## src/rtl/l1_readout_sequencer_pkg.sv

```systemverilog
// Shared definitions for the L1 readout sequencer: default sizing and the
// Gray-ordered FSM encoding used by every redundant state copy.
package l1_readout_sequencer_pkg;

  localparam int PEND_W_DEF   = 4;
  localparam int MAX_PEND_DEF = 15;
  localparam int TO_W_DEF     = 8;
  localparam int TIMEOUT_DEF  = 255;
  localparam int GAP_CYC_DEF  = 2;

  // Gray order: the normal IDLE->REQ->WAIT->GAP->IDLE walk flips one bit per step.
  typedef enum logic [1:0] {
    IDLE = 2'b00,
    REQ  = 2'b01,
    WAIT = 2'b11,
    GAP  = 2'b10
  } state_e;

  // REQ and WAIT are exactly the states with bit 0 set.
  function automatic logic is_read_active(input state_e s);
    return s[0];
  endfunction

endpackage

```

## src/rtl/l1_readout_sequencer_tmr_vote.sv

```systemverilog
// Bitwise 2-of-3 majority voter with a flag raised whenever any copy
// disagrees with the others.
module l1_readout_sequencer_tmr_vote #(
  parameter int W = 1
) (
  input  logic [W-1:0] a,
  input  logic [W-1:0] b,
  input  logic [W-1:0] c,
  output logic [W-1:0] y,
  output logic         mismatch
);

  assign y        = (a & b) | (a & c) | (b & c);
  assign mismatch = |((a ^ b) | (a ^ c));

endmodule

```

## src/rtl/l1_readout_sequencer.sv

```systemverilog
// Turns L1 trigger accepts into a queue of single-cycle NewDataReq pulses,
// one per event, with triple-redundant pending count and FSM state.
module l1_readout_sequencer
  import l1_readout_sequencer_pkg::*;
#(
  parameter int PEND_W   = PEND_W_DEF,
  parameter int MAX_PEND = MAX_PEND_DEF,
  parameter int TO_W     = TO_W_DEF,
  parameter int TIMEOUT  = TIMEOUT_DEF,
  parameter int GAP_CYC  = GAP_CYC_DEF
) (
  input  logic              Clk,
  input  logic              Reset,
  input  logic              Trigger,
  input  logic              Stall,
  input  logic              EndOfEvent,
  output logic              NewDataReq,
  output logic [PEND_W-1:0] Pending,
  output logic              ReadActive,
  output logic              Overflow,
  output logic              Timeout,
  output logic              SeuError
);

  localparam int GAP_W = (GAP_CYC > 1) ? $clog2(GAP_CYC) : 1;

  // Protocol: Trigger and EndOfEvent are single-cycle pulses sampled on the
  // rising edge; NewDataReq is a single-cycle pulse with no acknowledge.
  // Stall only holds the FSM in IDLE, it never cancels a request in flight.

  logic [PEND_W-1:0] pend0_q, pend1_q, pend2_q;
  logic [PEND_W-1:0] pend_d, pend_v;
  logic [1:0]        state0_q, state1_q, state2_q;
  logic [1:0]        state_raw;
  state_e            state_d, state_v;
  logic [TO_W-1:0]   tcnt_q, tcnt_d, tcnt_inc;
  logic [GAP_W-1:0]  gcnt_q, gcnt_d;
  logic              ovf_q, ovf_d;
  logic              to_q, to_d;
  logic              seu_q, seu_d;
  logic              pend_mis, state_mis;
  logic              req_exit;

  l1_readout_sequencer_tmr_vote #(.W(PEND_W)) u_vote_pend (
    .a        (pend0_q),
    .b        (pend1_q),
    .c        (pend2_q),
    .y        (pend_v),
    .mismatch (pend_mis)
  );

  l1_readout_sequencer_tmr_vote #(.W(2)) u_vote_state (
    .a        (state0_q),
    .b        (state1_q),
    .c        (state2_q),
    .y        (state_raw),
    .mismatch (state_mis)
  );

  assign state_v = state_e'(state_raw);

  // Every copy reloads from the voted value, which scrubs a single upset.
  always_ff @(posedge Clk or negedge Reset) begin
    if (!Reset) begin
      pend0_q  <= '0;
      pend1_q  <= '0;
      pend2_q  <= '0;
      state0_q <= IDLE;
      state1_q <= IDLE;
      state2_q <= IDLE;
      tcnt_q   <= '0;
      gcnt_q   <= '0;
      ovf_q    <= 1'b0;
      to_q     <= 1'b0;
    end else begin
      pend0_q  <= pend_d;
      pend1_q  <= pend_d;
      pend2_q  <= pend_d;
      state0_q <= state_d;
      state1_q <= state_d;
      state2_q <= state_d;
      tcnt_q   <= tcnt_d;
      gcnt_q   <= gcnt_d;
      ovf_q    <= ovf_d;
      to_q     <= to_d;
    end
  end

  always_ff @(negedge Clk or negedge Reset) begin
    if (!Reset) seu_q <= 1'b0;
    else        seu_q <= seu_d;
  end

  always_comb begin
    state_d  = state_v;
    tcnt_d   = tcnt_q;
    gcnt_d   = '0;
    to_d     = 1'b0;
    tcnt_inc = tcnt_q + 1'b1;
    case (state_v)
      IDLE: if ((pend_v != '0) && !Stall) state_d = REQ;
      REQ: begin
        state_d = WAIT;
        tcnt_d  = '0;
      end
      WAIT: begin
        if (EndOfEvent) begin
          state_d = GAP;
        end else if (tcnt_inc == TO_W'(TIMEOUT)) begin
          state_d = GAP;
          to_d    = 1'b1;
        end else begin
          tcnt_d = tcnt_inc;
        end
      end
      GAP: begin
        if (gcnt_q == GAP_W'(GAP_CYC - 1)) state_d = IDLE;
        else                               gcnt_d  = gcnt_q + 1'b1;
      end
      default: state_d = IDLE;
    endcase
  end

  // A trigger landing on the REQ exit edge cancels the decrement, so no
  // overflow is possible on that edge even when saturated.
  always_comb begin
    req_exit = (state_v == REQ);
    pend_d   = pend_v;
    ovf_d    = 1'b0;
    seu_d    = pend_mis | state_mis;
    if (Trigger && !req_exit) begin
      if (pend_v == PEND_W'(MAX_PEND)) ovf_d  = 1'b1;
      else                             pend_d = pend_v + 1'b1;
    end else if (!Trigger && req_exit) begin
      pend_d = pend_v - 1'b1;
    end
  end

  always_comb begin
    NewDataReq = (state_v == REQ);
    ReadActive = is_read_active(state_v);
    Pending    = pend_v;
    Overflow   = ovf_q;
    Timeout    = to_q;
    SeuError   = seu_q;
  end

endmodule

```

## config.mk

```make
export PLATFORM = ihp-sg13g2
export DESIGN_NAME = l1_readout_sequencer
export DESIGN_NICKNAME = d
export VERILOG_FILES = /design/src/rtl/l1_readout_sequencer_pkg.sv /design/src/rtl/l1_readout_sequencer_tmr_vote.sv /design/src/rtl/l1_readout_sequencer.sv
export SDC_FILE = /design/constraint.sdc
export NUM_CORES = 1
export LEC_CHECK = 0
export BUFFER_PORTS_ARGS = -buffer_cell sg13g2_buf_2
export CAP_MARGIN = 20
export CORE_AREA = 18 18 81 84
export CTS_CLUSTER_DIAMETER = 40
export CTS_CLUSTER_SIZE = 5
export DETAILED_ROUTE_END_ITERATION = 12
export DIE_AREA = 0 0 99 102
export SYNTH_ARGS = -nofsm -noshare
export SYNTH_HDL_FRONTEND = slang
export SYNTH_SLANG_ARGS = --single-unit
```

## constraint.sdc

```tcl
create_clock -name Clk -period 1.13 [get_ports Clk]
set_input_delay 0.0565 -clock Clk [delete_from_list [all_inputs] [get_ports Clk]]
set_output_delay 0.0565 -clock Clk [all_outputs]
set_load 0.01 [all_outputs]
```

==> results of run 1 <==
-- cell type report --
cell class,instances,area (sq um)
timing repair buffer,22,181.4
multi-input combinational,77,736.6
clock buffer,5,45.36
inverter,10,54.43
clock inverter,3,16.33
sequential,17,832.8
fill,254,2136
tie,1,7.258
-- kinds of logic (layout without fill, tap and decap cells) --
| logic type | count (synthesis) | count (layout) | synth area share [%] |
|---|---|---|---|
| AND/OR/NAND/NOR | 52 | 52 | 28.31 |
| AO/OA/AOI/OAI | 24 | 24 | 14.21 |
| flip-flops | 17 | 17 | 49.04 |
| buffers and inverters | 16 | 40 | 7.158 |
| other | 1 | 1 | 0.4274 |
| XOR/XNOR | 1 | 1 | 0.8547 |
-- placed cells by master, fill, tap and decap left out --
cell / instances
nor2b_1: 1
a221oi_1: 1
and2_1: 3
and3_1: 1
nand3_1: 2
tielo: 1
nand2_2: 1
or4_1: 1
nand2b_1: 5
nand4_1: 3
dfrbpq_1: 17
inv_1: 13
or2_1: 5
xnor2_1: 1
buf_1: 10
a21o_1: 5
nand3b_1: 2
buf_2: 17
nand2_1: 13
nor4_1: 4
nor2_1: 3
nor3_1: 7
o21ai_1: 11
a21oi_1: 7
nor3_2: 1
-- per-stage QoR --
stage / setup slack, ns / std cells
final: 0.1473 / 135
after floorplan: 0.2830 / 111
after global routing: 0.06745 / 135
after CTS: 0.1517 / 135
after detailed placement: 0.1654 / 127
after global placement: 0.2001 / 127
-- cell usage after synthesis --
cell type	n	share of area, %
tielo	1	0.43
nand2b_1	5	2.7
nand4_1	3	1.9
nand3b_1	2	1.5
o21ai_1	11	5.9
nand2_1	13	5.6
nor3_2	1	0.96
buf_8	1	1.4
nor3_1	7	3.7
or2_1	5	2.7
dfrbpq_1	17	49
a221oi_1	1	0.85
or4_1	1	0.85
and2_1	3	1.6
nor4_1	4	2.6
inv_1	10	3.2
nor2b_1	1	0.53
a21o_1	5	3.7
buf_1	1	0.43
nand2_2	1	0.64
a21oi_1	7	3.7
buf_2	4	2.1
xnor2_1	1	0.85
and3_1	1	0.75
nand3_1	2	1.1
nor2_1	3	1.3
-- routing by layer --
metal,vias to the layer above,global-route usage [%],share of wire (%)
Metal5,-,0,0.73
Metal3,19,6.689,45
Metal4,2,0,2.5
Metal2,379,10.25,52
Metal1,435,-,-
-- flip-flops by register name, summed over array words and instances, names as in the netlist --
name,flops
Overflow,1
Timeout,1
gcnt_q,1
pend2_q,4
state2_q,2
tcnt_q,8
-- worst max-delay path: stages (launching register included) --
cell and delay [ns]:
dfrbpq_1 0.20, nand3b_1 0.26, or2_1 0.19, nor3_1 0.11, a21o_1 0.10
-- worst paths after layout --
path / start / to / slack, ns / cells past startpoint
max in group asynchronous: Reset / Overflow$_DFF_PN0_ / 0.79 / 2
min: EndOfEvent / Timeout$_DFF_PN0_ / 0.03 / 2
min reg2reg: gcnt_q$_DFF_PN0_ / gcnt_q$_DFF_PN0_ / 0.31 / 2
max: tcnt_q[1]$_DFFE_PN0P_ / tcnt_q[4]$_DFFE_PN0P_ / 0.15 / 4
min in group asynchronous: Reset / tcnt_q[3]$_DFFE_PN0P_ / 0.04 / 1
max reg2reg: tcnt_q[1]$_DFFE_PN0P_ / tcnt_q[4]$_DFFE_PN0P_ / 0.15 / 4
-- power by group --
group | switching (mW) | total, mW | internal (mW)
clock network | 0.138 | 0.234 | 0.0958
logic | 0.317 | 0.524 | 0.207
registers | 0.0678 | 1.08 | 1.01
==> results by group, run 1 <==
Outcome
  • Status: complete, no violations

Floorplan
  • Site Rows: 17
  • CORE AREA: approximately 4000 sq um
  • Die ar.: 10100 sq um
  • DIE WIDTH: just under 100 microns
  • Die Y: 102 microns
  • Tapcells: 0
  • Boundary Pins: 14
  • Starting Density: between 40% and 50%

Detailed routing
  • DR iter-0 viols: 69
  • Drt via density: slightly above 6
  • Routed WL: 2729 microns
  • Routed wl Metal3: about 1200 microns
  • Vias: between 800 and 900
  • ANT nets after route: 0
  • Metal4 routed WL: roughly 67 microns
  • Remaining DRCs: 0
  • Metal2 WL: roughly 1400 microns
  • Avg WL per Cell: 20.21 microns
  • First-pass detailed-route iteration total: 4

Finish
  • Synth-to-layout area growth: 10.36%
  • N_diodes: 0
  • Share of layout cells above drive strength 1: 14.07%
  • Nets: 139
  • Final Cell Area: 1874 sq um
  • Util after Layout: a little under half

Logic synthesis
  • Yosys warns: 1
  • Yosys cell types: 26
  • Mapped Cells: 111
  • Sequential area share after synthesis: 49.04%
  • Syn_nets: 116
  • FF+latch count, synth: 17
  • Avg Cell Area, Syn: between 15 and 20 sq um
  • Mapped cell area: 1698 sq um

Job
  • Max_cap viols: 0

Power and ir drop
  • Leak: 138.9 nW
  • Total power draw: 1.833 mW
  • Pwr dens: 978.1 nW/um^2
  • Worst VDD drop: between 7 and 8 mV

GRT
  • First-pass GRT wire length: 4528 microns
  • Pin count of the biggest net entering global routing: 9
  • GR Overflow Total: 0
  • Initial antenna violation count: 0
  • Tot GR Track Use: 4.151%
  • Vias in the first global route: just over 800

STA
  • Final worst-path cycle share: 86.96%
  • Worst Max-Slew Pin Slew: between 0.2 and 0.3 ns
  • Max Clock Freq: between 1000 and 1500 MHz
  • Setup TNS: 0 ns
  • Final setup skew: approximately 0.0046 ns
  • Min cycle time layout: 0.9827 ns
  • Setup-failing EPs final: 0
  • Unrepaired setup endpoints after global routing: no
  • Max-slew headroom: 88.82%
  • WHS: 0.03051 ns
  • Final Hold Vio Count: 0
  • Final Slew Violations: 0
  • Max-fanout violation count: 0

Clocking
  • Clock Latency Late Sink: 0.19 ns
  • H-tree lvl count: 2
  • Clk buf depth: 2
  • CTS tree: done
  • Clock transition at the registers of the reported paths: 0.06 ns
  • CTS resizes: 0
  • Setup Buffers After CTS: 0
  • Root Buffer: buf_2
  • Total CTS buffers: 5
  • # hold bufs at CTS: 0
  • CTS sink count: 17

Place
  • Post-DP HPWL: 2090 microns
  • Placed cell area: 1813 sq um
  • Gpl congestion: 0.4588
  • IO buf count: 12

Worst setup path
  • Worst path arrival time: between 1 and 1.5 ns
  • Crit path kind: flip-flop to flip-flop
  • Max FO, Critical Path: 8
  • Worst Path Required: 1.20 ns
  • Crit path capture type: flip-flop
  • Startpoint Class: flip-flop

Min path
  • HP Class: input port to flip-flop
No activity file was read; power rests on OpenSTA's default activity.
==> run 2, diff against run 1 <==
--- a/config.mk
+++ b/config.mk
@@ -7,11 +7,12 @@
 export LEC_CHECK = 0
 export BUFFER_PORTS_ARGS = -buffer_cell sg13g2_buf_2
 export CAP_MARGIN = 20
-export CORE_AREA = 18 18 81 84
+export CORE_UTILIZATION = 35
 export CTS_CLUSTER_DIAMETER = 40
 export CTS_CLUSTER_SIZE = 5
 export DETAILED_ROUTE_END_ITERATION = 12
-export DIE_AREA = 0 0 99 102
+export RECOVER_POWER = 100
+export SKIP_CTS_REPAIR_TIMING = 1
 export SYNTH_ARGS = -nofsm -noshare
 export SYNTH_HDL_FRONTEND = slang
 export SYNTH_SLANG_ARGS = --single-unit
==> run 2 against run 1 <==
Against the previous run: maximum frequency down 1.0%; wire length up 4.2%; via count down 5.5%; power down 0.86%; first-iteration DRC count down 17%; clock power up 5%; die area up 8.5%; setup slack worse by 0.010 ns; sequential share of layout area up 0.92 points; utilization down 7.7 points; clock-buffer cell count unchanged; critical path depth unchanged; critical endpoint is now pend2_q[3]$_DFFE_PN0P_; largest cell class unchanged.
==> results by group, run 2 (synthesis gave the netlist of run 1 again) <==
Floorplan
  • Die ar.: 10950 sq um (+8.5%)
  • CORE AREA: 4703 sq um (+17%)
  • Site Rows: 18 (+1)
  • Starting Density: 36.11% (-6.2 points)
  • Boundary Pins: 14 (unchanged)
  • Die Y: 104.7 microns (+2.6%)
  • Tapcells: 0 (unchanged)
  • DIE WIDTH: 104.7 microns (+5.7%)

Place
  • Gpl congestion: 0.4573 (-0.33%)
  • Post-DP HPWL: 2038 microns (-2.5%)
  • IO buf count: 12 (unchanged)
  • Pre-CTS WS: 0.1687 ns (+0.003352 ns)
  • Placed cell area: 1791 sq um (-1.2%)

Worst setup path
  • Worst path arrival time: 1.06 ns (about the same)
  • Crit path capture type: flip-flop
  • CP startpoint: state2_q[0]$_DFFE_PN0P_
  • CP max stage cell: dfrbpq_1
  • Worst Path Required: 1.20 ns (about the same)
  • R2R Setup Slk: 0.14 ns (about the same)
  • Critical R2R Launch: state2_q[0]$_DFFE_PN0P_
  • Max FO, Critical Path: 8 (unchanged)
  • Startpoint Class: flip-flop
  • FF-to-FF path depth: 4 (unchanged)
  • Crit path kind: flip-flop to flip-flop
  • Crit-path cells: nand2b_1 -> nor3_2 -> nand2b_1 -> nand4_1
  • Crit path largest cell delay: 0.28 ns (+0.02 ns)
  • FF-to-FF End: pend2_q[3]$_DFFE_PN0P_
  • Most Frequent Cell on Critical Path: nand2b_1

STA
  • Unrepaired setup endpoints after global routing: no
  • Final setup skew: 0.003698 ns (-0.0008628 ns)
  • Setup-failing EPs final: 0 (unchanged)
  • Max Clock Freq: 1007 MHz (-1.0%)
  • WHS: 0.01891 ns (-0.01160 ns)
  • Max-fanout violation count: 0 (unchanged)
  • Worst Max-Slew Pin Slew: 0.2553 ns (-0.02504 ns)
  • Final Hold Vio Count: 0 (unchanged)
  • Max-slew headroom: 89.82% (+1.0 points)
  • Final worst-path cycle share: 87.88% (+0.91 points)
  • Setup TNS: 0 ns (unchanged)
  • Post-route setup slack: 0.1370 ns (-0.01031 ns)
  • Final Slew Violations: 0 (unchanged)
  • Min cycle time layout: 0.9930 ns (+0.01031 ns)

Min path
  • Worst Hold Depth: 2 (unchanged)
  • Hold Crit Start: EndOfEvent
  • Worst Hold End: Timeout$_DFF_PN0_
  • HP Class: input port to flip-flop

Finish
  • Multi-input logic area: 736.6 sq um (unchanged)
  • Sequential cell area: 832.8 sq um (unchanged)
  • Top Registers: tcnt_q: 8 flops, pend2_q: 4 flops, state2_q: 2 flops
  • Biggest register: tcnt_q
  • Nets: 136 (-2.2%)
  • Share of layout cells above drive strength 1: 7.576% (-6.5 points)
  • Synth-to-layout area growth: 8.120%
  • Final Cell Area: 1836 sq um (-2.0%)
  • Fill cells: 318 (+25%)
  • N_diodes: 0 (unchanged)
  • Number of flip-flops in the largest register: 8 (unchanged)
  • Most frequent cells in the layout: dfrbpq_1 (17), buf_1 (16), inv_1 (13), nand2_1 (13), o21ai_1 (11)
  • Commonest non-fill, non-tap cell in the layout: dfrbpq_1

Clocking
  • Total CTS buffers: 5 (unchanged)
  • Clock transition at the registers of the reported paths: 0.06 ns (about the same)
  • Clk buf depth: 2 (unchanged)
  • H-tree lvl count: 2 (unchanged)
  • Root Buffer: buf_2
  • CTS sink count: 17 (unchanged)
  • CTS tree: done
  • Clock Latency Late Sink: 0.20 ns (about the same)

GRT
  • Pin count of the biggest net entering global routing: 9 (unchanged)
  • Initial antenna violation count: 0 (unchanged)
  • First-pass GRT wire length: 4816 microns (+6.4%)
  • Vias in the first global route: 804 (-0.62%)
  • Tot GR Track Use: 4.061% (-0.090 points)
  • GR Overflow Total: 0 (unchanged)

Detailed routing
  • First-pass detailed-route iteration total: 4 (unchanged)
  • Routed wl Metal3: 1313 microns (+8.0%)
  • Metal4 routed WL: 20 microns (-70%)
  • Vias: 789 (-5.5%)
  • DR iter-0 viols: 57 (-17%)
  • Avg WL per Cell: 21.54 microns (+6.5%)
  • Remaining DRCs: 0 (unchanged)
  • Routed WL: 2843 microns (+4.2%)
  • Drt via density: 5.977 (-3.4%)
  • ANT nets after route: 0 (unchanged)
  • Metal2 WL: 1509 microns (+6.0%)

Job
  • Max_cap viols: 0 (unchanged)

Outcome
  • Status: complete, no violations

Power and ir drop
  • Worst VDD drop: 4.759 mV (-34%)
  • Clock power frac: 13.5% (+0.8 points)
  • Pwr dens: 989.9 nW/um^2 (+1.2%)
  • NetSw: 0.5341 mW (+2.2%)
  • Logic pwr share: 25.7% (-2.9 points)
  • Leak: 181.8 nW (+31%)
  • Switching Share: 29.39% (+0.89 points)
  • Cell-internal power: 1.283 mW (-2.1%)
  • Flop pwr share: 60.8% (+2.1 points)
## run 2: cell count changes in the layout (fill, tap and decap cells not counted)
cell,delta
buf_1,+6
buf_2,-9
## run 2: how the worst max path moves through the flow
stage	cells after the start	to	slack, ns
2_1_floorplan	5	pend2_q[3]$_DFFE_PN0P_	0.28
3_3_place_gp	4	pend2_q[2]$_DFFE_PN0P_	0.16
3_5_place_dp	4	pend2_q[2]$_DFFE_PN0P_	0.17
4_1_cts	4	pend2_q[3]$_DFFE_PN0P_	0.12
5_1_grt	4	tcnt_q[7]$_DFFE_PN0P_	0.03
6_report	4	pend2_q[3]$_DFFE_PN0P_	0.14
## run 2: power by group through the flow
stage / clock network [mW] / logic [mW] / registers (mW)
finish: 0.245 / 0.466 / 1.11
detailed placement: 0 / 0.485 / 1.12
global route: 0.273 / 0.540 / 1.13
CTS: 0.246 / 0.491 / 1.11
global placement: 0 / 0.475 / 1.12
floorplan: 0 / 0.371 / 1.09
## run 2: cell type report
class	count	area share, %
flip-flops and latches	17	45.36
multi-input cells	77	40.12
repair buffers	19	7.806
inverters	10	2.964
tie cells	1	0.3953
clock inverters	3	0.8893
clock buffers	5	2.470
## run 2: metrics by stage
step | util, % | std cells | power (mW)
after floorplan | - | 111 | 1.463
after global placement | 38.08 | 124 | 1.596
after detailed placement | 38.08 | 124 | 1.606
after CTS | 39.39 | 132 | 1.845
after global routing | 39.04 | 132 | 1.940
final | 39.04 | 132 | 1.818
## run 2: worst max-delay path: cells and delay by family (launching register included)
family,cells,cell delay (ns)
DFF,1,0.28
and+or+nand+nor,4,0.59
## run 2: per-layer routing
metal	track usage (%)	share of wire [%]	vias to the layer above
Metal1	-	-	427
Metal5	0	0	-
Metal3	6.206	46	7
Metal4	0	0.70	0
Metal2	10.60	53	355
